The PDK used here is IHP SG13G2 with a modified .lib file: the timing, capacitance and power values were changed, while the .lef, .gds and wire RC files are unchanged. All results below are for the modified .lib, and differ from what the original PDK gives.

File: src/rtl/record_fifo_if.sv
// rtl/record_fifo_if.sv - word-in / record-out handshake and status bundle for record_fifo
interface record_fifo_if #(
  parameter int WordSize = 8,
  parameter int RecordWords = 16,
  parameter int Depth = 8
);
  localparam int RecordSizeBits = WordSize * RecordWords;
  localparam int StoragePosSize = $clog2(Depth * RecordWords);

  logic                      in_valid;
  logic [WordSize-1:0]       in_data;
  logic                      in_ready;
  logic                      flush;
  logic                      out_valid;
  logic [RecordSizeBits-1:0] out_data;
  logic                      out_ready;
  logic [StoragePosSize:0]   word_count;
  logic [$clog2(Depth):0]    record_count;
  logic                      almost_full;
  logic                      overrun;

  modport slave (
    input  in_valid, in_data, flush, out_ready,
    output in_ready, out_valid, out_data, word_count, record_count, almost_full, overrun
  );

  modport master (
    output in_valid, in_data, flush, out_ready,
    input  in_ready, out_valid, out_data, word_count, record_count, almost_full, overrun
  );
endinterface

File: src/rtl/record_fifo.sv
// rtl/record_fifo.sv - assembles RecordWords input words into records behind a registered output stage
// Optional sticky write-while-full flag enabled by RECORD_FIFO_OVERRUN_EN.
module record_fifo #(
  parameter int WordSize = 8,
  parameter int RecordWords = 16,
  parameter int Depth = 8,
  parameter int AlmostFullRecords = Depth - 1
) (
  input  logic         clk,
  input  logic         rst_n,
  record_fifo_if.slave bus
);
  localparam int RecordSizeBits = WordSize * RecordWords;
  localparam int StorageSize = Depth * RecordWords;
  localparam int StoragePosSize = $clog2(StorageSize);
  localparam int PtrW = StoragePosSize + 1;
  localparam int RecShift = $clog2(RecordWords);
  localparam int CountW = $clog2(Depth) + 1;
  localparam logic [PtrW-1:0] FullWords = PtrW'(StorageSize);
  localparam logic [PtrW-1:0] AfWords = PtrW'(AlmostFullRecords * RecordWords);
  localparam logic [PtrW-1:0] RecWords = PtrW'(RecordWords);

  logic [WordSize-1:0]       storage_q [StorageSize];
  logic [PtrW-1:0]           wp_q, wp_d, rp_q, rp_d;
  logic                      out_valid_q, out_valid_d;
  logic [RecordSizeBits-1:0] out_data_q, out_data_d, rec;
  logic [PtrW-1:0]           word_count;
  logic                      in_ready, wr_en, load;

  assign word_count = wp_q - rp_q;
  assign in_ready   = !bus.flush && (word_count != FullWords);
  assign wr_en      = bus.in_valid && in_ready;
  assign load       = (!out_valid_q || bus.out_ready) && (word_count >= RecWords);

  // rp is always record-aligned, so a record never crosses the storage wrap point
  always_comb begin
    rec = '0;
    for (int i = 0; i < RecordWords; i++) begin
      rec[i*WordSize +: WordSize] = storage_q[rp_q[StoragePosSize-1:0] + StoragePosSize'(i)];
    end
  end

  always_comb begin
    wp_d        = wp_q;
    rp_d        = rp_q;
    out_valid_d = out_valid_q;
    out_data_d  = out_data_q;
    if (bus.flush) begin
      wp_d        = '0;
      rp_d        = '0;
      out_valid_d = 1'b0;
    end else begin
      if (wr_en) begin
        wp_d = wp_q + PtrW'(1);
      end
      if (load) begin
        rp_d        = rp_q + RecWords;
        out_valid_d = 1'b1;
        out_data_d  = rec;
      end else if (out_valid_q && bus.out_ready) begin
        out_valid_d = 1'b0;
      end
    end
  end

  always_ff @(posedge clk or negedge rst_n) begin
    if (!rst_n) begin
      wp_q        <= '0;
      rp_q        <= '0;
      out_valid_q <= 1'b0;
      out_data_q  <= '0;
    end else begin
      wp_q        <= wp_d;
      rp_q        <= rp_d;
      out_valid_q <= out_valid_d;
      out_data_q  <= out_data_d;
    end
  end

  always_ff @(posedge clk) begin
    if (wr_en) begin
      storage_q[wp_q[StoragePosSize-1:0]] <= bus.in_data;
    end
  end

`ifdef RECORD_FIFO_OVERRUN_EN
  logic overrun_q, overrun_d;

  always_comb begin
    overrun_d = overrun_q;
    if (bus.flush) begin
      overrun_d = 1'b0;
    end else if (bus.in_valid && !in_ready) begin
      overrun_d = 1'b1;
    end
  end

  always_ff @(posedge clk or negedge rst_n) begin
    if (!rst_n) begin
      overrun_q <= 1'b0;
    end else begin
      overrun_q <= overrun_d;
    end
  end

  assign bus.overrun = overrun_q;
`else
  assign bus.overrun = 1'b0;
`endif

  assign bus.in_ready     = in_ready;
  assign bus.out_valid    = out_valid_q;
  assign bus.out_data     = out_data_q;
  assign bus.word_count   = word_count;
  assign bus.record_count = word_count[PtrW-1:RecShift] + CountW'(out_valid_q);
  assign bus.almost_full  = (word_count >= AfWords);
endmodule
File: src/flat_wrapper.sv
// flat-port wrapper written by rule: the top's interface ports become plain ports
module record_fifo_flat 
#(
  parameter int WordSize = 8,
  parameter int RecordWords = 16,
  parameter int Depth = 8,
  parameter int AlmostFullRecords = Depth - 1
)
  (clk, rst_n, bus_in_valid, bus_in_data, bus_flush, bus_out_ready, bus_in_ready, bus_out_valid, bus_out_data, bus_word_count, bus_record_count, bus_almost_full, bus_overrun);
  record_fifo_if #(.WordSize(WordSize), .RecordWords(RecordWords), .Depth(Depth)) bus_i ();
  input  logic clk;
  input  logic rst_n;
  input wire logic [$bits(bus_i.in_valid)-1:0] bus_in_valid;
  input wire logic [$bits(bus_i.in_data)-1:0] bus_in_data;
  input wire logic [$bits(bus_i.flush)-1:0] bus_flush;
  input wire logic [$bits(bus_i.out_ready)-1:0] bus_out_ready;
  output wire logic [$bits(bus_i.in_ready)-1:0] bus_in_ready;
  output wire logic [$bits(bus_i.out_valid)-1:0] bus_out_valid;
  output wire logic [$bits(bus_i.out_data)-1:0] bus_out_data;
  output wire logic [$bits(bus_i.word_count)-1:0] bus_word_count;
  output wire logic [$bits(bus_i.record_count)-1:0] bus_record_count;
  output wire logic [$bits(bus_i.almost_full)-1:0] bus_almost_full;
  output wire logic [$bits(bus_i.overrun)-1:0] bus_overrun;
  assign bus_i.in_valid = bus_in_valid;
  assign bus_i.in_data = bus_in_data;
  assign bus_i.flush = bus_flush;
  assign bus_i.out_ready = bus_out_ready;
  assign bus_in_ready = bus_i.in_ready;
  assign bus_out_valid = bus_i.out_valid;
  assign bus_out_data = bus_i.out_data;
  assign bus_word_count = bus_i.word_count;
  assign bus_record_count = bus_i.record_count;
  assign bus_almost_full = bus_i.almost_full;
  assign bus_overrun = bus_i.overrun;
  record_fifo #(.WordSize(WordSize), .RecordWords(RecordWords), .Depth(Depth), .AlmostFullRecords(AlmostFullRecords)) u_core (.clk(clk), .rst_n(rst_n), .bus(bus_i));
endmodule
File: config.mk
export PLATFORM = ihp-sg13g2
export DESIGN_NAME = record_fifo_flat
export DESIGN_NICKNAME = d
export VERILOG_FILES = /design/src/rtl/record_fifo_if.sv /design/src/rtl/record_fifo.sv /design/src/flat_wrapper.sv
export SDC_FILE = /design/constraint.sdc
export NUM_CORES = 1
export LEC_CHECK = 0
export BUFFER_PORTS_ARGS = -buffer_cell sg13g2_buf_2
export CAP_MARGIN = 20
export CELL_PAD_IN_SITES_DETAIL_PLACEMENT = 1
export CELL_PAD_IN_SITES_GLOBAL_PLACEMENT = 2
export CORE_MARGIN = 22
export CORE_UTILIZATION = 43
export CTS_CLUSTER_DIAMETER = 150
export DETAILED_ROUTE_END_ITERATION = 10
export LIB_FILES = /design/modified/sg13g2_stdcell_typ_1p20V_25C.lib
export PLACE_DENSITY = 0.89
export SLEW_MARGIN = 20
export SYNTH_ARGS = -nofsm -noshare
export SYNTH_HDL_FRONTEND = slang
export SYNTH_SLANG_ARGS = --single-unit
File: constraint.sdc
create_clock -name clk -period 1.4 [get_ports clk]
set_input_delay 0.42 -clock clk [delete_from_list [all_inputs] [get_ports clk]]
set_output_delay 0.42 -clock clk [all_outputs]
set_load 0.1 [all_outputs]
File: ihp-sg13g2_excerpts/config.mk
# From ihp-sg13g2/config.mk (excerpt)
# A value set with ?= is a default, which the design's own settings replace.
export DONT_USE_CELLS += \
sg13g2_lgcp_1 \
sg13g2_sighold \
sg13g2_slgcp_1 \
sg13g2_dfrbp_2
export MIN_ROUTING_LAYER    ?= Metal2
export MAX_ROUTING_LAYER    ?= Metal5
File: ihp-sg13g2_excerpts/tech.lef
# From ihp-sg13g2/lef/sg13g2_tech.lef (excerpt)
LAYER Metal1
  TYPE ROUTING ;
  DIRECTION HORIZONTAL ;
  PITCH 0.42 ;
  WIDTH 0.16 ;
END Metal1
LAYER Metal2
  TYPE ROUTING ;
  DIRECTION VERTICAL ;
  PITCH 0.48 ;
  WIDTH 0.20 ;
END Metal2
LAYER Metal3
  TYPE ROUTING ;
  DIRECTION HORIZONTAL ;
  PITCH 0.42 ;
  WIDTH 0.20 ;
END Metal3
LAYER Metal4
  TYPE ROUTING ;
  DIRECTION VERTICAL ;
  PITCH 0.48 ;
  WIDTH 0.20 ;
END Metal4
LAYER Metal5
  TYPE ROUTING ;
  DIRECTION HORIZONTAL ;
  PITCH 0.42 ;
  WIDTH 0.20 ;
END Metal5
# From ihp-sg13g2/lef/sg13g2_stdcell.lef (excerpt)
SITE CoreSite
  CLASS CORE ;
  SIZE 0.48 BY 3.78 ;
END CoreSite
File: ihp-sg13g2_excerpts/setRC.tcl
# From ihp-sg13g2/setRC.tcl (excerpt)
# kohm/um and pF/um, for estimates until the routed wires are extracted.
set_layer_rc -layer Metal2 -resistance 2.53519E-03 -capacitance 1.69121E-04
set_layer_rc -layer Metal3 -resistance 1.54329E-03 -capacitance 1.82832E-04
set_layer_rc -layer Metal4 -resistance 6.31424E-04 -capacitance 1.66454E-04
set_layer_rc -layer Metal5 -resistance 6.84051E-04 -capacitance 8.57431E-05
set_wire_rc -signal -resistance 2.07259E-03 -capacitance 1.73072E-04
set_wire_rc -clock -resistance 2.48603E-03 -capacitance 1.44812E-04
File: ihp-sg13g2_excerpts/modified/cells.lib
/* Modified .lib (not the original IHP SG13G2 values) */
/* Excerpt of the modified library that the flow read. Cells: for some kinds of gate, the type with
   the most instances after synthesis (run 1). Some cells of the worst setup path after layout (run
   1) are included. Some of that path's arcs have their delay table, with only the index points near
   the path's slews and loads. Where several tables fit an arc's edges, the slowest sets its delay;
   tables that set no delay on this path are left out. The other tables are samples, cut to their
   first index points. Other cells, attributes and tables are omitted. */
/* /design/modified/sg13g2_stdcell_typ_1p20V_25C.lib (modified) */
library (sg13g2_stdcell_typ_1p20V_25C) {
  delay_model : table_lookup;
  capacitive_load_unit (1,pf);
  leakage_power_unit : "1pW";
  time_unit : "1ns";
  voltage_unit : "1V";
  input_threshold_pct_fall : 50;
  input_threshold_pct_rise : 50;
  nom_voltage : 1.2;
  output_threshold_pct_fall : 50;
  output_threshold_pct_rise : 50;
  slew_lower_threshold_pct_fall : 20;
  slew_lower_threshold_pct_rise : 20;
  slew_upper_threshold_pct_fall : 80;
  slew_upper_threshold_pct_rise : 80;
  power_lut_template (POWER_7x7ds1) {
    variable_1 : input_transition_time;
    variable_2 : total_output_net_capacitance;
  }
  lu_table_template (TIMING_DELAY_7x7ds1) {
    variable_1 : input_net_transition;
    variable_2 : total_output_net_capacitance;
  }
  power_lut_template (passive_POWER_7x1ds1) {
    variable_1 : input_transition_time;
  }
  cell (sg13g2_a21oi_1) {
    area : 9.072;
    cell_leakage_power : 186.598;
    pin (Y) {
      direction : "output";
      function : "!((A1*A2)+B1)";
      max_capacitance : 0.3;
    }
    pin (A1) {
      direction : "input";
      capacitance : 0.00301392;
      rise_capacitance : 0.00298592;
      fall_capacitance : 0.00304192;
    }
    pin (A2) {
      direction : "input";
      capacitance : 0.00304949;
      rise_capacitance : 0.00309582;
      fall_capacitance : 0.00300316;
    }
    pin (B1) {
      direction : "input";
      capacitance : 0.00287829;
      rise_capacitance : 0.0029488;
      fall_capacitance : 0.00280779;
    }
  }
  cell (sg13g2_a21oi_2) {
    area : 14.5152;
    pin (Y) {
      direction : "output";
      function : "!((A1*A2)+B1)";
      max_capacitance : 0.6;
      timing () {
        related_pin : "A2";
        timing_sense : negative_unate;
        timing_type : combinational;
        cell_fall (TIMING_DELAY_7x7ds1) {
          index_1 ("0.0186, 0.0966, 0.174");
          index_2 ("0.001, 0.0468, 0.078");
          values ( \
            "0.0374671, 0.126891, 0.1859", \
            "0.0632045, 0.161287, 0.220764", \
            "0.0797057, 0.190974, 0.252912" \
          );
        }
      }
    }
    pin (A1) {
      direction : "input";
      capacitance : 0.00581304;
      rise_capacitance : 0.00575811;
      fall_capacitance : 0.00586796;
    }
    pin (A2) {
      direction : "input";
      capacitance : 0.00608028;
      rise_capacitance : 0.00617136;
      fall_capacitance : 0.0059892;
    }
    pin (B1) {
      direction : "input";
      capacitance : 0.00564011;
      rise_capacitance : 0.00578165;
      fall_capacitance : 0.00549856;
    }
  }
  cell (sg13g2_and2_1) {
    area : 9.072;
    cell_leakage_power : 198.158;
    pin (X) {
      direction : "output";
      function : "(A*B)";
      max_capacitance : 0.3;
      timing () {
        related_pin : "A";
        timing_sense : positive_unate;
        timing_type : combinational;
        cell_rise (TIMING_DELAY_7x7ds1) {
          index_1 ("0.0186, 0.0966, 0.174");
          index_2 ("0.001, 0.0234");
          values ( \
            "0.0735902, 0.149941", \
            "0.109321, 0.186752", \
            "0.132768, 0.211116" \
          );
        }
      }
    }
    pin (A) {
      direction : "input";
      capacitance : 0.00315277;
      rise_capacitance : 0.00315502;
      fall_capacitance : 0.00315052;
    }
    pin (B) {
      direction : "input";
      capacitance : 0.00314479;
      rise_capacitance : 0.00321098;
      fall_capacitance : 0.0030786;
    }
  }
  cell (sg13g2_buf_1) {
    area : 7.2576;
    cell_leakage_power : 247.11;
    pin (X) {
      direction : "output";
      function : "A";
      max_capacitance : 0.3;
      internal_power () {
        related_pin : "A";
        rise_power (POWER_7x7ds1) {
          index_1 ("0.0186, 0.0966, 0.174");
          index_2 ("0.001, 0.0234");
          values ( \
            "0.00342865, 0.00367465", \
            "0.00326583, 0.00346747", \
            "0.00328862, 0.00343654" \
          );
        }
      }
    }
    pin (A) {
      direction : "input";
      capacitance : 0.002535;
      rise_capacitance : 0.00256786;
      fall_capacitance : 0.00250214;
    }
  }
  cell (sg13g2_buf_16) {
    area : 45.36;
    pin (X) {
      direction : "output";
      function : "A";
      max_capacitance : 4.8;
      timing () {
        related_pin : "A";
        timing_sense : positive_unate;
        timing_type : combinational;
        cell_fall (TIMING_DELAY_7x7ds1) {
          index_1 ("0.0186, 0.0966, 0.174");
          index_2 ("0.001, 0.3744");
          values ( \
            "0.044186, 0.090692", \
            "0.0701099, 0.117522", \
            "0.0873222, 0.136163" \
          );
        }
      }
    }
    pin (A) {
      direction : "input";
      capacitance : 0.0190959;
      rise_capacitance : 0.0194161;
      fall_capacitance : 0.0187757;
    }
  }
  cell (sg13g2_buf_2) {
    area : 9.072;
    pin (X) {
      direction : "output";
      function : "A";
      max_capacitance : 0.6;
      timing () {
        related_pin : "A";
        timing_sense : positive_unate;
        timing_type : combinational;
        cell_fall (TIMING_DELAY_7x7ds1) {
          index_1 ("0.174, 0.3294");
          index_2 ("0.001, 0.0468");
          values ( \
            "0.0848274, 0.130135", \
            "0.108384, 0.157022" \
          );
        }
      }
    }
    pin (A) {
      direction : "input";
      capacitance : 0.00293357;
      rise_capacitance : 0.00298256;
      fall_capacitance : 0.00288458;
    }
  }
  cell (sg13g2_dfrbpq_1) {
    area : 48.9888;
    cell_leakage_power : 1112.92;
    pin (Q) {
      direction : "output";
      function : "IQ";
      max_capacitance : 0.3;
    }
    pin (CLK) {
      direction : "input";
      capacitance : 0.00274198;
      rise_capacitance : 0.00293966;
      fall_capacitance : 0.00251136;
      internal_power () {
        rise_power (passive_POWER_7x1ds1) {
          index_1 ("0.0186, 0.0966, 0.174");
          values ( \
            "0.0108259, 0.0104473, 0.0104732" \
          );
        }
      }
    }
    pin (D) {
      direction : "input";
      capacitance : 0.00140542;
      rise_capacitance : 0.00139543;
      fall_capacitance : 0.00141542;
    }
    pin (RESET_B) {
      direction : "input";
      capacitance : 0.00503579;
      rise_capacitance : 0.00504562;
      fall_capacitance : 0.0050276;
    }
    ff (IQ,IQN) {
      clear : "RESET_B'";
      clocked_on : "CLK";
      next_state : "D";
    }
  }
  cell (sg13g2_dfrbpq_2) {
    area : 50.8032;
    pin (Q) {
      direction : "output";
      function : "IQ";
      max_capacitance : 0.6;
      timing () {
        related_pin : "CLK";
        timing_sense : non_unate;
        timing_type : rising_edge;
        cell_rise (TIMING_DELAY_7x7ds1) {
          index_1 ("0.0186, 0.0966");
          index_2 ("0.001, 0.0468, 0.078");
          values ( \
            "0.175853, 0.251207, 0.296944", \
            "0.215279, 0.290624, 0.336327" \
          );
        }
      }
    }
    pin (CLK) {
      direction : "input";
      capacitance : 0.00275127;
      rise_capacitance : 0.00294928;
      fall_capacitance : 0.00252025;
    }
    pin (D) {
      direction : "input";
      capacitance : 0.00140905;
      rise_capacitance : 0.0013992;
      fall_capacitance : 0.00141891;
    }
    pin (RESET_B) {
      direction : "input";
      capacitance : 0.00507941;
      rise_capacitance : 0.00508967;
      fall_capacitance : 0.00507087;
    }
    ff (IQ,IQN) {
      clear : "RESET_B'";
      clocked_on : "CLK";
      next_state : "D";
    }
  }
  cell (sg13g2_inv_1) {
    area : 5.4432;
    cell_leakage_power : 74.9738;
    pin (Y) {
      direction : "output";
      function : "!(A)";
      max_capacitance : 0.3;
      timing () {
        related_pin : "A";
        timing_sense : negative_unate;
        timing_type : combinational;
        cell_rise (TIMING_DELAY_7x7ds1) {
          index_1 ("0.0186, 0.0966, 0.174");
          index_2 ("0.001, 0.0234, 0.039");
          values ( \
            "0.0152179, 0.0628237, 0.0948214", \
            "0.0294767, 0.0942605, 0.127533", \
            "0.0365999, 0.119162, 0.156315" \
          );
        }
      }
    }
    pin (A) {
      direction : "input";
      capacitance : 0.0028101;
      rise_capacitance : 0.00286082;
      fall_capacitance : 0.0027594;
    }
  }
  cell (sg13g2_mux2_1) {
    area : 18.144;
    cell_leakage_power : 342.411;
    pin (X) {
      direction : "output";
      function : "(!S*A0)+(S*A1)";
      max_capacitance : 0.3;
      timing () {
        related_pin : "A0";
        timing_sense : positive_unate;
        timing_type : combinational;
        cell_rise (TIMING_DELAY_7x7ds1) {
          index_1 ("0.0186, 0.0966");
          index_2 ("0.001, 0.0234, 0.039");
          values ( \
            "0.0754296, 0.142855, 0.185236", \
            "0.109336, 0.177079, 0.219553" \
          );
        }
      }
      internal_power () {
        related_pin : "S";
        rise_power (POWER_7x7ds1) {
          index_1 ("0.0186, 0.0966, 0.174");
          index_2 ("0.001, 0.0234");
          values ( \
            "0.00907677, 0.00945737", \
            "0.00898543, 0.00934673", \
            "0.00895423, 0.00924473" \
          );
        }
      }
    }
    pin (A0) {
      direction : "input";
      capacitance : 0.00414302;
      rise_capacitance : 0.00420628;
      fall_capacitance : 0.00407974;
    }
    pin (A1) {
      direction : "input";
      capacitance : 0.00429807;
      rise_capacitance : 0.00436108;
      fall_capacitance : 0.00423506;
    }
    pin (S) {
      direction : "input";
      capacitance : 0.00752496;
      rise_capacitance : 0.00759392;
      fall_capacitance : 0.007456;
    }
  }
  cell (sg13g2_nand2_1) {
    area : 7.2576;
    cell_leakage_power : 142.992;
    pin (Y) {
      direction : "output";
      function : "!(A*B)";
      max_capacitance : 0.3;
    }
    pin (A) {
      direction : "input";
      capacitance : 0.00395372;
      rise_capacitance : 0.00401087;
      fall_capacitance : 0.00389658;
    }
    pin (B) {
      direction : "input";
      capacitance : 0.00408002;
      rise_capacitance : 0.00424156;
      fall_capacitance : 0.00391847;
    }
  }
  cell (sg13g2_nand4_1) {
    area : 10.8864;
    pin (Y) {
      direction : "output";
      function : "!(A*B*C*D)";
      max_capacitance : 0.3;
      timing () {
        related_pin : "D";
        timing_sense : negative_unate;
        timing_type : combinational;
        cell_fall (TIMING_DELAY_7x7ds1) {
          index_1 ("0.0186, 0.0966");
          index_2 ("0.001, 0.0234");
          values ( \
            "0.0895928, 0.281761", \
            "0.117498, 0.313184" \
          );
        }
      }
    }
    pin (A) {
      direction : "input";
      capacitance : 0.00393331;
      rise_capacitance : 0.00397638;
      fall_capacitance : 0.00389022;
    }
    pin (B) {
      direction : "input";
      capacitance : 0.00412417;
      rise_capacitance : 0.00425656;
      fall_capacitance : 0.00399176;
    }
    pin (C) {
      direction : "input";
      capacitance : 0.00414983;
      rise_capacitance : 0.00429964;
      fall_capacitance : 0.00400002;
    }
    pin (D) {
      direction : "input";
      capacitance : 0.0041091;
      rise_capacitance : 0.00427614;
      fall_capacitance : 0.00394207;
    }
  }
  cell (sg13g2_nor2_1) {
    area : 7.2576;
    cell_leakage_power : 206.48;
    pin (Y) {
      direction : "output";
      function : "!(A+B)";
      max_capacitance : 0.3;
    }
    pin (A) {
      direction : "input";
      capacitance : 0.00319271;
      rise_capacitance : 0.00316279;
      fall_capacitance : 0.00322264;
    }
    pin (B) {
      direction : "input";
      capacitance : 0.00306501;
      rise_capacitance : 0.00314241;
      fall_capacitance : 0.00298761;
    }
  }
  cell (sg13g2_nor4_2) {
    area : 21.7728;
    pin (Y) {
      direction : "output";
      function : "!(A+B+C+D)";
      max_capacitance : 0.6;
      timing () {
        related_pin : "D";
        timing_sense : negative_unate;
        timing_type : combinational;
        cell_rise (TIMING_DELAY_7x7ds1) {
          index_1 ("0.0186, 0.0966");
          index_2 ("0.001, 0.0468");
          values ( \
            "0.0429635, 0.234541", \
            "0.0597107, 0.252216" \
          );
        }
      }
    }
    pin (A) {
      direction : "input";
      capacitance : 0.00604682;
      rise_capacitance : 0.00597697;
      fall_capacitance : 0.00611667;
    }
    pin (B) {
      direction : "input";
      capacitance : 0.00600302;
      rise_capacitance : 0.0059848;
      fall_capacitance : 0.00602122;
    }
    pin (C) {
      direction : "input";
      capacitance : 0.00595566;
      rise_capacitance : 0.00598516;
      fall_capacitance : 0.00592617;
    }
    pin (D) {
      direction : "input";
      capacitance : 0.00581067;
      rise_capacitance : 0.00600461;
      fall_capacitance : 0.00561672;
    }
  }
  cell (sg13g2_o21ai_1) {
    area : 9.072;
    cell_leakage_power : 235.55;
    pin (Y) {
      direction : "output";
      function : "!((A1+A2)*B1)";
      max_capacitance : 0.3;
      timing () {
        related_pin : "A1";
        timing_sense : negative_unate;
        timing_type : combinational;
        cell_rise (TIMING_DELAY_7x7ds1) {
          index_1 ("0.0186, 0.0966");
          index_2 ("0.001, 0.0234");
          values ( \
            "0.078873, 0.26388", \
            "0.112511, 0.302118" \
          );
        }
      }
    }
    pin (A1) {
      direction : "input";
      capacitance : 0.00414701;
      rise_capacitance : 0.00426094;
      fall_capacitance : 0.00403307;
    }
    pin (A2) {
      direction : "input";
      capacitance : 0.00410894;
      rise_capacitance : 0.00433887;
      fall_capacitance : 0.003879;
    }
    pin (B1) {
      direction : "input";
      capacitance : 0.00394784;
      rise_capacitance : 0.00405853;
      fall_capacitance : 0.00383716;
    }
  }
  cell (sg13g2_or2_1) {
    area : 9.072;
    cell_leakage_power : 214.854;
    pin (X) {
      direction : "output";
      function : "(A+B)";
      max_capacitance : 0.3;
      timing () {
        related_pin : "A";
        timing_sense : positive_unate;
        timing_type : combinational;
        cell_rise (TIMING_DELAY_7x7ds1) {
          index_1 ("0.0186, 0.0966, 0.174");
          index_2 ("0.001, 0.0234");
          values ( \
            "0.0586214, 0.127235", \
            "0.0972716, 0.166429", \
            "0.122197, 0.192259" \
          );
        }
      }
    }
    pin (A) {
      direction : "input";
      capacitance : 0.00323406;
      rise_capacitance : 0.00322168;
      fall_capacitance : 0.00324643;
    }
    pin (B) {
      direction : "input";
      capacitance : 0.00300923;
      rise_capacitance : 0.00307714;
      fall_capacitance : 0.0029413;
    }
  }
  cell (sg13g2_tiehi) {
    area : 7.2576;
    cell_leakage_power : 109.164;
    pin (L_HI) {
      direction : "output";
      function : "1";
    }
  }
  cell (sg13g2_xnor2_1) {
    area : 14.5152;
    cell_leakage_power : 270.726;
    pin (Y) {
      direction : "output";
      function : "!(A^B)";
      max_capacitance : 0.3;
      timing () {
        related_pin : "A";
        timing_sense : positive_unate;
        timing_type : combinational;
        when : "B";
        cell_rise (TIMING_DELAY_7x7ds1) {
          index_1 ("0.0186, 0.0966");
          index_2 ("0.001, 0.0234");
          values ( \
            "0.0517766, 0.100041", \
            "0.0737761, 0.12274" \
          );
        }
      }
    }
    pin (A) {
      direction : "input";
      capacitance : 0.00618397;
      rise_capacitance : 0.00622048;
      fall_capacitance : 0.00614746;
    }
    pin (B) {
      direction : "input";
      capacitance : 0.00559714;
      rise_capacitance : 0.00562057;
      fall_capacitance : 0.00557371;
    }
  }
}
# results with the modified .lib
Yosys cells after proc, flatten, opt, wreduce, memory -nomap -nowiden
Memories as Yosys holds them, arrays and structs flattened. A register that Yosys moved wholly into a read port is not among the register bits.
Cells that the tools add are included.
{ "word_totals": {"register_bits": 17, "ramBits": 1024, "in_bits": 13, "out_inout_bits": 144, "wordCells": 63, "n_memories": 1} }
{ "mem_list": {"columns": ["memory", "words", "word_bits", "rd", "rd_ports_with_merged_regs", "wr", "line", "text"], "rows": [
  ["u_core.storage_q", 128, 8, 16, 16, 1, "record_fifo.sv:23", "logic [WordSize-1:0] storage_q [StorageSize];"]
]} }
{ "op_classes": {"n_addsub": 19, "n_lt_le_gt_ge": 2, "n_eq_ne": 1, "muxes": 9, "n_bitwise": 1, "reduce_logical": 27} }
{ "ops": {"columns": ["operator", "count"], "rows": [
  ["$add A7 B4 Y7 const B", 8],
  ["$mux W8", 4],
  ["$add A7 B3 Y7 const B", 4],
  ["$logic_not A1 Y1", 18],
  ["$add A7 B2 Y7 const B", 2],
  ["$add A8 B1 Y8 const B", 1],
  ["$add A8 B5 Y8 const B", 1],
  ["$ge A8 B5 Y1 const B", 1],
  ["$ge A8 B7 Y1 const B", 1],
  ["$ne A8 B8 Y1 const B", 1],
  ["$sub A8 B8 Y8", 1],
  ["$add A7 B1 Y7 const B", 1],
  ["$mux W1", 5],
  ["$add A4 B1 Y4", 1],
  ["$logic_and A1 B1 Y1", 4],
  ["$reduce_bool A2 Y1", 2],
  ["$reduce_bool A3 Y1", 1],
  ["$reduce_and A2 Y1", 1],
  ["$logic_or A1 B1 Y1", 1],
  ["$not A1 Y1", 1]
]} }

Longest topological paths before layout
Gate-level depths: netlist (run 1).
{ "logic_depth": {"depth_word": 6, "mapped_depth": 10, "mapped_depth_nobuf": 5} }

Worst setup path after synthesis (run 1)
OpenSTA, ideal clock, no wires.
{ "synth_path": {"kind": "register to output", "start": "reg u_core.rp_q[6]", "end": "out bus_in_ready", "arrival_ns": 1.828, "slack_ns": -0.848, "path_stages_with_launch": 7, "n_path_buf": 1, "path_cell_list": "dfrbpq_1 > buf_4 > nand2b_1 > nand3_1 > nand2_2 > xnor2_1 > a21oi_1"} }
{ "synth_between": {"elab_chain_len": 3} }
{ "synth_rtl": {"columns": ["item", "line", "text"], "rows": [
  ["start: declaration", "record_fifo.sv:24", "logic [PtrW-1:0] wp_q, wp_d, rp_q, rp_d;"],
  ["start signal: assignment", "record_fifo.sv:74", "rp_q <= rp_d;"],
  ["$sub A8 B8 Y8", "record_fifo.sv:30", "assign word_count = wp_q - rp_q;"],
  ["via bus_word_count[7]", "flat_wrapper.sv:20", "output wire logic [$bits(bus_i.word_count)-1:0] bus_word_count;"],
  ["$ne A8 B8 Y1", "record_fifo.sv:31", "assign in_ready = !bus.flush && (word_count != FullWords);"],
  ["$logic_and A1 B1 Y1", "record_fifo.sv:31", null],
  ["end: declaration", "flat_wrapper.sv:17", "output wire logic [$bits(bus_i.in_ready)-1:0] bus_in_ready;"]
]} }
The timed path passes the listed nets, and every way through them passes these cells.

Final worst setup path (run 1)
{ "layout_path": {"start": "reg u_core.rp_q[6]", "end": "out bus_in_ready"} }
{ "layout_between": {"elab_chain_len": 3} }
{ "layout_rtl": {"columns": ["item", "line"], "rows": [
  ["$sub A8 B8 Y8", "record_fifo.sv:30"],
  ["$ne A8 B8 Y1", "record_fifo.sv:31"],
  ["$logic_and A1 B1 Y1", "record_fifo.sv:31"]
]} }
No other way between the ends.

Use of the excerpt's cells after synthesis (run 1)
{ "synth_cell_usage": {"columns": ["cell_type", "count", "total_area_um2"], "rows": [
  ["mux2_1", 1281, 23242.5],
  ["dfrbpq_1", 1165, 57072.0],
  ["buf_1", 183, 1328.1],
  ["buf_2", 169, 1533.2],
  ["nor2_1", 97, 704.0],
  ["nand2_1", 71, 515.3],
  ["xnor2_1", 19, 275.8],
  ["nand4_1", 11, 119.8],
  ["o21ai_1", 7, 63.5],
  ["inv_1", 7, 38.1],
  ["a21oi_1", 5, 45.4],
  ["and2_1", 5, 45.4],
  ["or2_1", 5, 45.4],
  ["buf_16", 1, 45.4],
  ["a21oi_2", 1, 14.5],
  ["tiehi", 1, 7.3],
  ["types not in the excerpt (20)", 355, 11062.4],
  ["all cells", 3383, 96157.7]
]} }

Slew, load and delay along the final worst setup path (run 1)
Extracted parasitics: loads include the wires, and delays are computed at the effective capacitance, not at the whole load.
{ "layout_launch": {"kind": "register to output", "launch_clk_at_ns": 0.2907} }
{ "layout_path_arcs": {"columns": ["cell_type", "arc", "edge_in_out", "input_wire_delay_ns", "input_slew_ns", "fanout", "load_pF", "cell_delay_ns", "out_arrival_ns"], "rows": [
  ["dfrbpq_2", "CLK to Q", "rise to rise", 0.0000, 0.0180, 4, 0.0308, 0.2240, 0.5147],
  ["buf_2", "A to X", "rise to rise", 0.0012, 0.0773, 2, 0.0135, 0.0724, 0.5883],
  ["xnor2_1", "A to Y", "rise to rise", 0.0002, 0.0279, 1, 0.0046, 0.0621, 0.6506],
  ["buf_2", "A to X", "rise to rise", 0.0000, 0.0515, 2, 0.0222, 0.0729, 0.7236],
  ["nand4_1", "D to Y", "rise to fall", 0.0006, 0.0390, 1, 0.0130, 0.2006, 0.9248],
  ["buf_2", "A to X", "fall to fall", 0.0003, 0.1914, 2, 0.0139, 0.1003, 1.0253],
  ["nor4_2", "D to Y", "fall to rise", 0.0002, 0.0274, 1, 0.0052, 0.0622, 1.0878],
  ["buf_2", "A to X", "rise to rise", 0.0000, 0.0754, 2, 0.0113, 0.0694, 1.1572],
  ["a21oi_2", "A2 to Y", "rise to fall", 0.0001, 0.0250, 1, 0.0102, 0.0576, 1.2149],
  ["buf_8", "A to X", "fall to fall", 0.0001, 0.0453, 1, 0.0493, 0.0640, 1.2790],
  ["buf_16", "A to X", "fall to fall", 0.0029, 0.0241, 1, 0.1044, 0.0579, 1.3398]
]} }
{ "layout_path_end": {"arrival_ns": 1.3418, "required_ns": 0.9800, "slack_ns": -0.3618} }

# results with the modified .lib
==> qor.csv, run 1 <==
metric,value,unit
Synth cell types,36,
"commonest non-fill, non-tap cell in the layout",mux2_1,
Die Span Y,517,um
num tapcells,0,
total clock sinks,1165,
via-per-instance ratio,6.01,
Sw Share,21.8,%
die width,517,um
Rel. slew slack,89.7,%
synth warn,1,
r2r endpoint,u_core.storage_q[0][1],
port bufs,155,
net load switching power,18000,uW
clock transition at the registers of the reported paths,0.02,ns
Tcrit/Tclk final,126,%
worst reg-to-reg setup slack,-0.02,ns
register area share after synthesis,59.4,%
post-placement setup slack,-0.164,ns
global-route wire length before repair,286000,um
Hold Path Depth,1,
kind of end point of the critical path,output pin,
synth-to-layout area growth,24.7,%
hold_buf cts,0,
Slew @ Worst Pin,0.258,ns
Starting Density,43.4,%
vias in the first global route,34600,
final worst slack,-0.362,ns
core region area,0.222,mm^2
DIE AREA,0.267,mm^2
post-DP HPWL,140000,um
Synth Cell Area,0.0962,mm^2
GP Congestion,0.475,
synth top area cells,"dfrbpq_1 (59%), mux2_1 (24%), mux4_1 (10%)",
Metal2 WL,106000,um
Worst Skew,0.00849,ns
Fin. Hold Viols,0,
WL per Instance,38.4,um
vias post-DR,30400,
largest net degree at the start of global routing,17,
most frequent cells in the layout,"mux2_1 (1,280), dfrbpq_1 (1,154), tiehi (1,024), buf_1 (279), buf_2 (267)",
R2R cell count,10,
Hold EP,u_core.bus.out_data[113],
Final Max Tran Viols,0,
Seq cells post-synth,1165,
Int Pwr,64700,uW
# setup viols final,29,
gr ovfl total,0,
CTS tree,done,
Clock Latency Late Sink,0.29,ns
Clock power frac,29.0,%
Lkg Pwr,13.1,uW
sequential power share,56.1,%
antenna-violating nets left,0,
Final Cell Area,0.120,mm^2
CP Data Arrival Time,1.34,ns
routed wire length,195000,um
final net count,5065,
"Req. time, crit path",0.98,ns
RSZ-0062 raised after global routing,true,
Metal4 Routed Length,1420,um
Gate power share,14.9,%
Startpoint Class,flip-flop,
H-tree Lvls,5,
VDD IR max,7.76,mV
proportion of layout cells with a drive suffix above 1,16.1,%
Power Density,690,mW/mm^2
Setup CP Type,flip-flop to output pin,
Yosys top cell by area,dfrbpq_1,
maxcap violations,0,
num rows,124,
GRT Resource Usage Total,9.28,%
status,"finished, violations left",
IO Pins,157,
Worst R2R Start,u_core.rp_q[6],
drt first pass iters,4,
Hold Worst Slack,0.325,ns
clk buf depth,4,
post-route setup TNS,-2.00,ns
max-fanout violation count,1,
CTS Buf Count,195,
initial DRC count,1125,
Synth top area share,59.4,%
routed wl Metal3,87200,um
Fillers,12500,
initial antenna violation count,1,
crit path time final,1.76,ns
startpoint of the worst hold path,u_core.bus.out_data[113],
overall power,82800,uW
post-synthesis cell count,3383,
ant diodes,0,
drt drc,0,
"Cell Area, Placed",0.110,mm^2
Synth Area per Inst,28.4,um^2
worst-path maximum fanout,4,
Worst Hold Class,flip-flop to flip-flop,
clock root cell,buf_16,
failing checks,"max-fanout violations, negative setup slack",
Peak Freq,0.568,GHz
## stage by stage
stage          utilization (%)  instances
2_1_floorplan                -       4406
3_3_place_gp              49.4       4810
3_5_place_dp              49.4       4810
4_1_cts                   53.9       5045
5_1_grt                   54.1       5065
6_report                  54.1       5065
## per-layer routing
layer | track usage, % | share of wire [%]
Metal4 | 0.0842 | 0.73
Metal2 | 22.5 | 54
Metal3 | 15.2 | 45
Metal5 | 0 | 0
## critical path, stage by stage (launching register included)
cell and delay [ns]:
dfrbpq_2 0.22, buf_2 0.07, xnor2_1 0.06, buf_2 0.07
nand4_1 0.20, buf_2 0.10, nor4_2 0.06, buf_2 0.07
a21oi_2 0.06, buf_8 0.06, buf_16 0.06
## what timing repair did
| action | 4_1_cts | 5_1_grt |
|---|---|---|
| setup buffers | 26 | 24 |
| gates resized for setup | 40 | 89 |
| cloned | 0 | 0 |
| endpoints found under the hold margin | 0 | 0 |
| setup endpoints to repair | 257 | 495 |
| pin swaps | 14 | 17 |
## power groups by stage
stage / Sequential (uW) / Combinational [uW] / Clock [uW]
after CTS: 46400 / 12300 / 24200
after global placement: 46600 / 12100 / 0
after floorplan: 48500 / 7690 / 0
final: 46400 / 12400 / 24000
after global routing: 46500 / 12900 / 25400
after detailed placement: 46600 / 12100 / 0
## flip-flops by register name, indices dropped and copies added, names as in the netlist
name / flops
u_core.storage_q: 1024
u_core.wp_q: 8
u_core.rp_q: 4
u_core.bus.out_data: 128
u_core.bus.out_valid: 1
## synth_stat cells
library cell  count
nand2_2           2
buf_4            24
nor2_2            5
mux2_1         1281
o21ai_1           7
and4_1            1
nand3_1          14
buf_2           169
nand2b_2          1
nand3b_1          1
mux4_1          256
xor2_1            2
nor2b_1          11
inv_1             7
tielo             1
a21oi_2           1
nor4_1            3
nand4_1          11
nand2b_1         12
nor2b_2           1
buf_8            15
or2_1             5
nand2_1          71
nor3_1            2
tiehi             1
a22oi_1           1
and3_2            1
a21oi_1           5
nor2_1           97
and2_1            5
nor3_2            1
buf_1           183
buf_16            1
dfrbpq_1       1165
and3_1            1
xnor2_1          19
## cell families after synthesis
| kind of cell | Yosys count | share of synthesized area (%) |
|---|---|---|
| DFF | 1165 | 59.4 |
| other | 2 | 0.0151 |
| buffers and inverters | 399 | 3.79 |
| xor gates and xnor gates | 21 | 0.317 |
| and+or+nand+nor | 245 | 2.07 |
| muxes | 1537 | 34.3 |
| AOI/OAI and AO/OA | 14 | 0.140 |
## worst max-delay path by stage
stage                    from                        to  slack (ns)
2_1_floorplan  u_core.rp_q[6]       bus_record_count[3]       -0.77
3_3_place_gp     bus_in_valid  u_core.storage_q[116][1]       -0.15
3_5_place_dp     bus_in_valid  u_core.storage_q[108][5]       -0.16
4_1_cts        u_core.rp_q[6]       bus_record_count[3]       -0.37
5_1_grt        u_core.rp_q[6]              bus_in_ready       -0.53
6_report       u_core.rp_q[6]              bus_in_ready       -0.36
## final cells by class
| cell class | instances | area [um^2] | share of cell area (%) |
|---|---|---|---|
| multi-input combinational | 1817 | 35500 | 29.6 |
| clock buffer | 210 | 9500 | 7.92 |
| tie | 1025 | 7440 | 6.20 |
| inverter | 7 | 45.4 | 0.0378 |
| sequential | 1165 | 57100 | 47.6 |
| timing repair buffer | 841 | 10400 | 8.64 |
Power figures use the tool's default switching activity.
==> inputs of run 2 (changes only) <==
--- a/config.mk
+++ b/config.mk
@@ -15,6 +15,7 @@
 export DETAILED_ROUTE_END_ITERATION = 10
 export LIB_FILES = /design/modified/sg13g2_stdcell_typ_1p20V_25C.lib
 export PLACE_DENSITY = 0.89
+export REMOVE_ABC_BUFFERS = 1
 export SLEW_MARGIN = 20
 export SYNTH_ARGS = -nofsm -noshare
 export SYNTH_HDL_FRONTEND = slang
# results with the modified .lib
==> run 2 against run 1 <==
Compared with the run above:
- the run still ends with max-fanout violations, negative setup slack unresolved
- die area did not move
- register-to-register slack worse by 0.05 ns
- utilization grew 0.097 points
- via count grew 0.43%
- power about the same
- critical path depth is 2 lower
- sequential power hardly changed
- count of clock-buffer cells in the layout unchanged
- clock skew rose by 0.00057 ns
- non-clock buffer count is 9 higher
- setup slack improved by 0.074 ns
- first-iteration DRC count grew 0.27%
- critical endpoint is now bus_record_count[3]
==> qor.csv, run 2 (synthesized netlist as in run 1, its figures left out) <==
metric,value,unit
Setup CP Type,flip-flop to output pin,
Worst Skew,0.00907,ns
Peak Freq,0.593,GHz
final worst slack,-0.288,ns
routed wire length,194000,um
CTS Buf Count,195,
Die Span Y,517,um
GRT Resource Usage Total,9.28,%
DIE AREA,0.267,mm^2
drt drc,0,
initial DRC count,1128,
final net count,5074,
synth-to-layout area growth,25.0,%
Tcrit/Tclk final,121,%
status,"finished, violations left",
antenna-violating nets left,0,
Clock Latency Late Sink,0.30,ns
post-route setup TNS,-1.71,ns
clock transition at the registers of the reported paths,0.02,ns
RSZ-0062 raised after global routing,true,
Hold EP,u_core.wp_q[7],
worst reg-to-reg setup slack,-0.07,ns
Crit-path slowest cell,dfrbpq_2,
GP Congestion,0.471,
post-layout util,54.2,%
initial antenna violation count,4,
Fillers,12400,
WL per Instance,38.2,um
Startpoint Class,flip-flop,
H-tree Lvls,5,
Final Max Tran Viols,0,
post-DP HPWL,139000,um
R2R cell count,18,
VDD IR max,17.2,mV
CP Data Arrival Time,1.27,ns
Starting Density,43.4,%
clk buf depth,4,
global-route wire length before repair,286000,um
CP top delay family,buffers and inverters,
CP dominant cell by count,buf_2,
Fin. Hold Viols,0,
failing checks,"max-fanout violations, negative setup slack",
Rel. slew slack,87.9,%
maxcap violations,0,
Slew @ Worst Pin,0.302,ns
crit path time final,1.69,ns
IO Pins,157,
CTS tree,done,
max reg flops,1024,
r2r endpoint,u_core.rp_q[4],
largest net degree at the start of global routing,17,
proportion of layout cells with a drive suffix above 1,16.7,%
Worst R2R Start,u_core.rp_q[4],
# setup viols final,10,
core region area,0.222,mm^2
num tapcells,0,
num rows,124,
Worst Hold Class,flip-flop to flip-flop,
"commonest non-fill, non-tap cell in the layout",mux2_1,
kind of end point of the critical path,output pin,
startpoint of the worst hold path,u_core.wp_q[7],
"Req. time, crit path",0.98,ns
WP buf/inv,3,
drt first pass iters,4,
gr ovfl total,0,
Lkg Pwr,13.1,uW
port bufs,155,
max-fanout violation count,1,
via-per-instance ratio,6.02,
"slowest stage delay, CP",0.22,ns
vias in the first global route,34600,
die width,517,um
hold_buf cts,0,
most frequent cells in the layout,"mux2_1 (1,279), dfrbpq_1 (1,158), tiehi (1,024), buf_2 (305), mux4_1 (256)",
Power Density,689,mW/mm^2
Hold Worst Slack,0.309,ns
crit path cell chain,"nor2b_2, buf_2, a22oi_1, o21ai_1, buf_2, nand2_2, xnor2_1, buf_16",
total clock sinks,1165,
Hold Path Depth,2,
worst-path maximum fanout,3,
clock root cell,buf_16,
vias post-DR,30600,
[run 2: cell count changes in the layout (fill, tap and decap cells not counted), moves of 2 or more]
cell      before   now
buf_8        140   134
buf_2        267   305
buf_1        279   250
nand2_1       67    69
dfrbpq_2      11     7
nand2_2        6     4
dfrbpq_1    1154  1158
nand2b_1       7    10
nand2b_2       6     3
buf_16       221   226
[run 2: layout make-up]
class	count	area (um^2)	area share [%]
Timing Repair Buffer	850	10600	8.82
Inverter	7	43.5	0.0362
Clock buffer	210	9500	7.91
Sequential cell	1165	57100	47.5
Antenna cell	1	5.44	0.00453
Multi-Input combinational cell	1817	35500	29.5
Tie cell	1025	7440	6.19
[run 2: report_power, final]
part	internal [uW]	switching, uW
registers	45900	493
clock network	13100	11000
logic	5840	6570
[run 2: repair_timing]
action / 4_1_cts / 5_1_grt
setup endpoints to repair: 113 / 298
resized for setup: 43 / 92
setup buffers: 20 / 31
pin swaps: 12 / 14
[run 2: worst reg2reg max path, stage by stage, from the launching register on]
cell and delay [ns]:
dfrbpq_2 0.22, buf_8 0.07, xnor2_1 0.12, buf_2 0.08, and4_1 0.21, nor2b_2 0.04
buf_1 0.04, buf_1 0.05, buf_1 0.05, buf_1 0.05, buf_1 0.04, buf_1 0.06
buf_1 0.05, buf_1 0.05, buf_1 0.04, buf_1 0.04, buf_1 0.05, xnor2_1 0.06
nor2_1 0.04
[run 2: routing by layer]
layer   track usage (%)  share of wire (%)  wire (um)  vias to the layer above
Metal4           0.0779               0.85       1640                        2
Metal3             14.8                 43      84200                      198
Metal2             23.0                 56     108000                    14500
Metal1                -                  -          -                    15800
Metal5                0              0.011         21                        -
[run 2: worst max path at each step]
stage,depth (start not counted),from,slack (ns),endpoint
after global routing,8,u_core.rp_q[4],-0.44,bus_record_count[3]
after floorplan,5,u_core.rp_q[4],-15.44,u_core.bus.out_data[0]
after detailed placement,10,bus_in_valid,-0.18,u_core.storage_q[37][6]
final,8,u_core.rp_q[4],-0.29,bus_record_count[3]
after CTS,8,u_core.rp_q[5],-0.36,bus_almost_full
after global placement,10,bus_in_valid,-0.15,u_core.storage_q[37][7]
[run 2: metrics by stage]
step / power [uW] / cell area [um^2] / worst slack, ns / cells
finish: 82800 / 120000 / -0.288 / 5075
global placement: 58600 / 110000 / -0.152 / 4827
CTS: 82800 / 119000 / -0.362 / 5053
detailed placement: 58700 / 110000 / -0.180 / 4827
floorplan: 52500 / 100000 / -15.44 / 4014
global route: 84900 / 120000 / -0.441 / 5074
==> inputs of run 3 (changes only) <==
--- a/config.mk
+++ b/config.mk
@@ -5,18 +5,17 @@
 export SDC_FILE = /design/constraint.sdc
 export NUM_CORES = 1
 export LEC_CHECK = 0
-export BUFFER_PORTS_ARGS = -buffer_cell sg13g2_buf_2
 export CAP_MARGIN = 20
 export CELL_PAD_IN_SITES_DETAIL_PLACEMENT = 1
 export CELL_PAD_IN_SITES_GLOBAL_PLACEMENT = 2
 export CORE_MARGIN = 22
-export CORE_UTILIZATION = 43
+export CORE_UTILIZATION = 44
 export CTS_CLUSTER_DIAMETER = 150
 export DETAILED_ROUTE_END_ITERATION = 10
+export DONT_BUFFER_PORTS = 1
 export LIB_FILES = /design/modified/sg13g2_stdcell_typ_1p20V_25C.lib
-export PLACE_DENSITY = 0.89
+export PLACE_DENSITY = 0.9
 export REMOVE_ABC_BUFFERS = 1
-export SLEW_MARGIN = 20
 export SYNTH_ARGS = -nofsm -noshare
 export SYNTH_HDL_FRONTEND = slang
 export SYNTH_SLANG_ARGS = --single-unit
# results with the modified .lib
==> run 3 against run 2 <==
Compared with the run above:
- the flow still finishes with violations (max-fanout violations, negative setup slack)
- setup slack improved by 0.020 ns
- combinational power is 6% lower
- cell area down 2.2%
- count of clock-buffer cells in the layout stayed put
==> qor.csv, run 3 (synthesized netlist as in run 1, its figures left out) <==
metric,value,unit
gr ovfl total,0,
CP Data Arrival Time,1.25,ns
post-route setup TNS,-1.44,ns
die width,511,um
RSZ-0062 raised after global routing,true,
Setup CP Type,flip-flop to output pin,
failing checks,"max-fanout violations, negative setup slack",
Metal2 Use GR,22.3,%
Metal3 Usage GRT,14.2,%
clk buf depth,4,
kind of end point of the critical path,output pin,
Final Max Tran Viols,0,
Worst Setup SP,u_core.rp_q[5],
WL per Instance,38.5,um
clock transition at the registers of the reported paths,0.02,ns
via-per-instance ratio,6.17,
Starting Density,44.3,%
Worst Skew,0.0124,ns
routed wire length,187000,um
IO Pins,157,
# setup viols final,9,
port bufs,0,
"commonest non-fill, non-tap cell in the layout",mux2_1,
Rel. slew slack,85.8,%
r2r endpoint,u_core.bus.out_data[1],
antenna-violating nets left,0,
most frequent cells in the layout,"mux2_1 (1,280), dfrbpq_1 (1,157), tiehi (1,024), buf_1 (264), mux4_1 (256)",
worst-path maximum fanout,6,
Die Span Y,511,um
area occupied by registers,0.0571,mm^2
num tapcells,0,
Lkg Pwr,12.8,uW
Worst Hold Class,input port to flip-flop,
proportion of layout cells with a drive suffix above 1,12.7,%
CTS tree,done,
clock root cell,buf_16,
final worst slack,-0.267,ns
initial antenna violation count,1,
final net count,4849,
initial DRC count,1254,
Peak Freq,0.600,GHz
num rows,123,
H-tree Lvls,5,
DIE AREA,0.262,mm^2
post-DP HPWL,124000,um
Tcrit/Tclk final,119,%
Slew @ Worst Pin,0.357,ns
worst reg-to-reg setup slack,0.03,ns
Worst R2R Start,u_core.rp_q[4],
R2R cell count,13,
Fin. Hold Viols,0,
Fillers,12100,
drt drc,0,
vias in the first global route,33500,
drt first pass iters,5,
maxcap violations,0,
Multi-input gate area,0.0355,mm^2
Power Density,697,mW/mm^2
VDD IR max,22.7,mV
Clock Latency Late Sink,0.29,ns
Startpoint Class,flip-flop,
GRT Resource Usage Total,8.96,%
GP Congestion,0.484,
crit path to,bus_record_count[3],
crit path time final,1.67,ns
max reg flops,1024,
GRT busiest layer,Metal2,
GRT Metal4 Usage,0.0565,%
max-fanout violation count,1,
overall power,81800,uW
"Req. time, crit path",0.98,ns
vias post-DR,29900,
status,"finished, violations left",
largest net degree at the start of global routing,129,
CTS Buf Count,195,
ant diodes,0,
core region area,0.217,mm^2
global-route wire length before repair,274000,um
total clock sinks,1165,
synth-to-layout area growth,22.2,%
[run 3: stage by stage]
| step | utilization (%) | hold slack, ns | area (um^2) | setup slack, ns | std cells |
|---|---|---|---|---|---|
| 2_1_floorplan | - | 0.288 | 100000 | -15.44 | 4014 |
| 3_3_place_gp | 49.3 | 0.301 | 107000 | -0.152 | 4596 |
| 3_5_place_dp | 49.3 | 0.309 | 107000 | -0.145 | 4596 |
| 4_1_cts | 53.9 | 0.134 | 117000 | -0.325 | 4834 |
| 5_1_grt | 54.1 | 0.111 | 117000 | -0.474 | 4850 |
| 6_report | 54.1 | 0.192 | 117000 | -0.267 | 4850 |
[run 3: timing repair]
item / 4_1_cts / 5_1_grt
resized for setup: 57 / 86
hold buffers: 0 / 0
pin swaps: 16 / 23
endpoints found under the setup margin: 95 / 215
setup buffers: 27 / 24
endpoints found under the hold margin: 0 / 0
[run 3: worst min path at each step]
stage	start	cells after the start	to	slack [ns]
3_3_place_gp	u_core.rp_q[7]	2	u_core.rp_q[7]	0.30
6_report	bus_flush	1	u_core.rp_q[4]	0.19
5_1_grt	bus_flush	1	u_core.rp_q[4]	0.11
3_5_place_dp	u_core.rp_q[7]	2	u_core.rp_q[7]	0.31
2_1_floorplan	u_core.wp_q[7]	2	u_core.wp_q[7]	0.29
4_1_cts	bus_flush	1	u_core.wp_q[4]	0.13
[run 3: cell type report]
type	count	area share (%)
Clock buffer	210	8.08
Multi-Input combinational cell	1817	30.2
Inverter	7	0.0448
Tie cell	1025	6.33
Timing Repair Buffer	625	6.71
Clock inverter	1	0.00618
Sequential cell	1165	48.6
[run 3: per-layer routing]
layer | vias to the layer above | share of wire [%] | wire length [um]
Metal5 | - | 0 | 0
Metal4 | 0 | 0.93 | 1740
Metal1 | 15400 | - | -
Metal2 | 14300 | 56 | 104000
Metal3 | 233 | 43 | 80400
[run 3: power breakdown]
group          switching (uW)  internal, uW
Clock                   10900         13100
Sequential                436         45900
Combinational            6030          5550
Total                   17400         64500
[run 3: critical path, cell delays in order, from the launching register on]
cell,delay (ns)
dfrbpq_2,0.23
nand2b_1,0.11
nand3_1,0.16
nand2_2,0.07
xnor2_1,0.09
buf_4,0.09
xnor2_1,0.10
buf_8,0.10
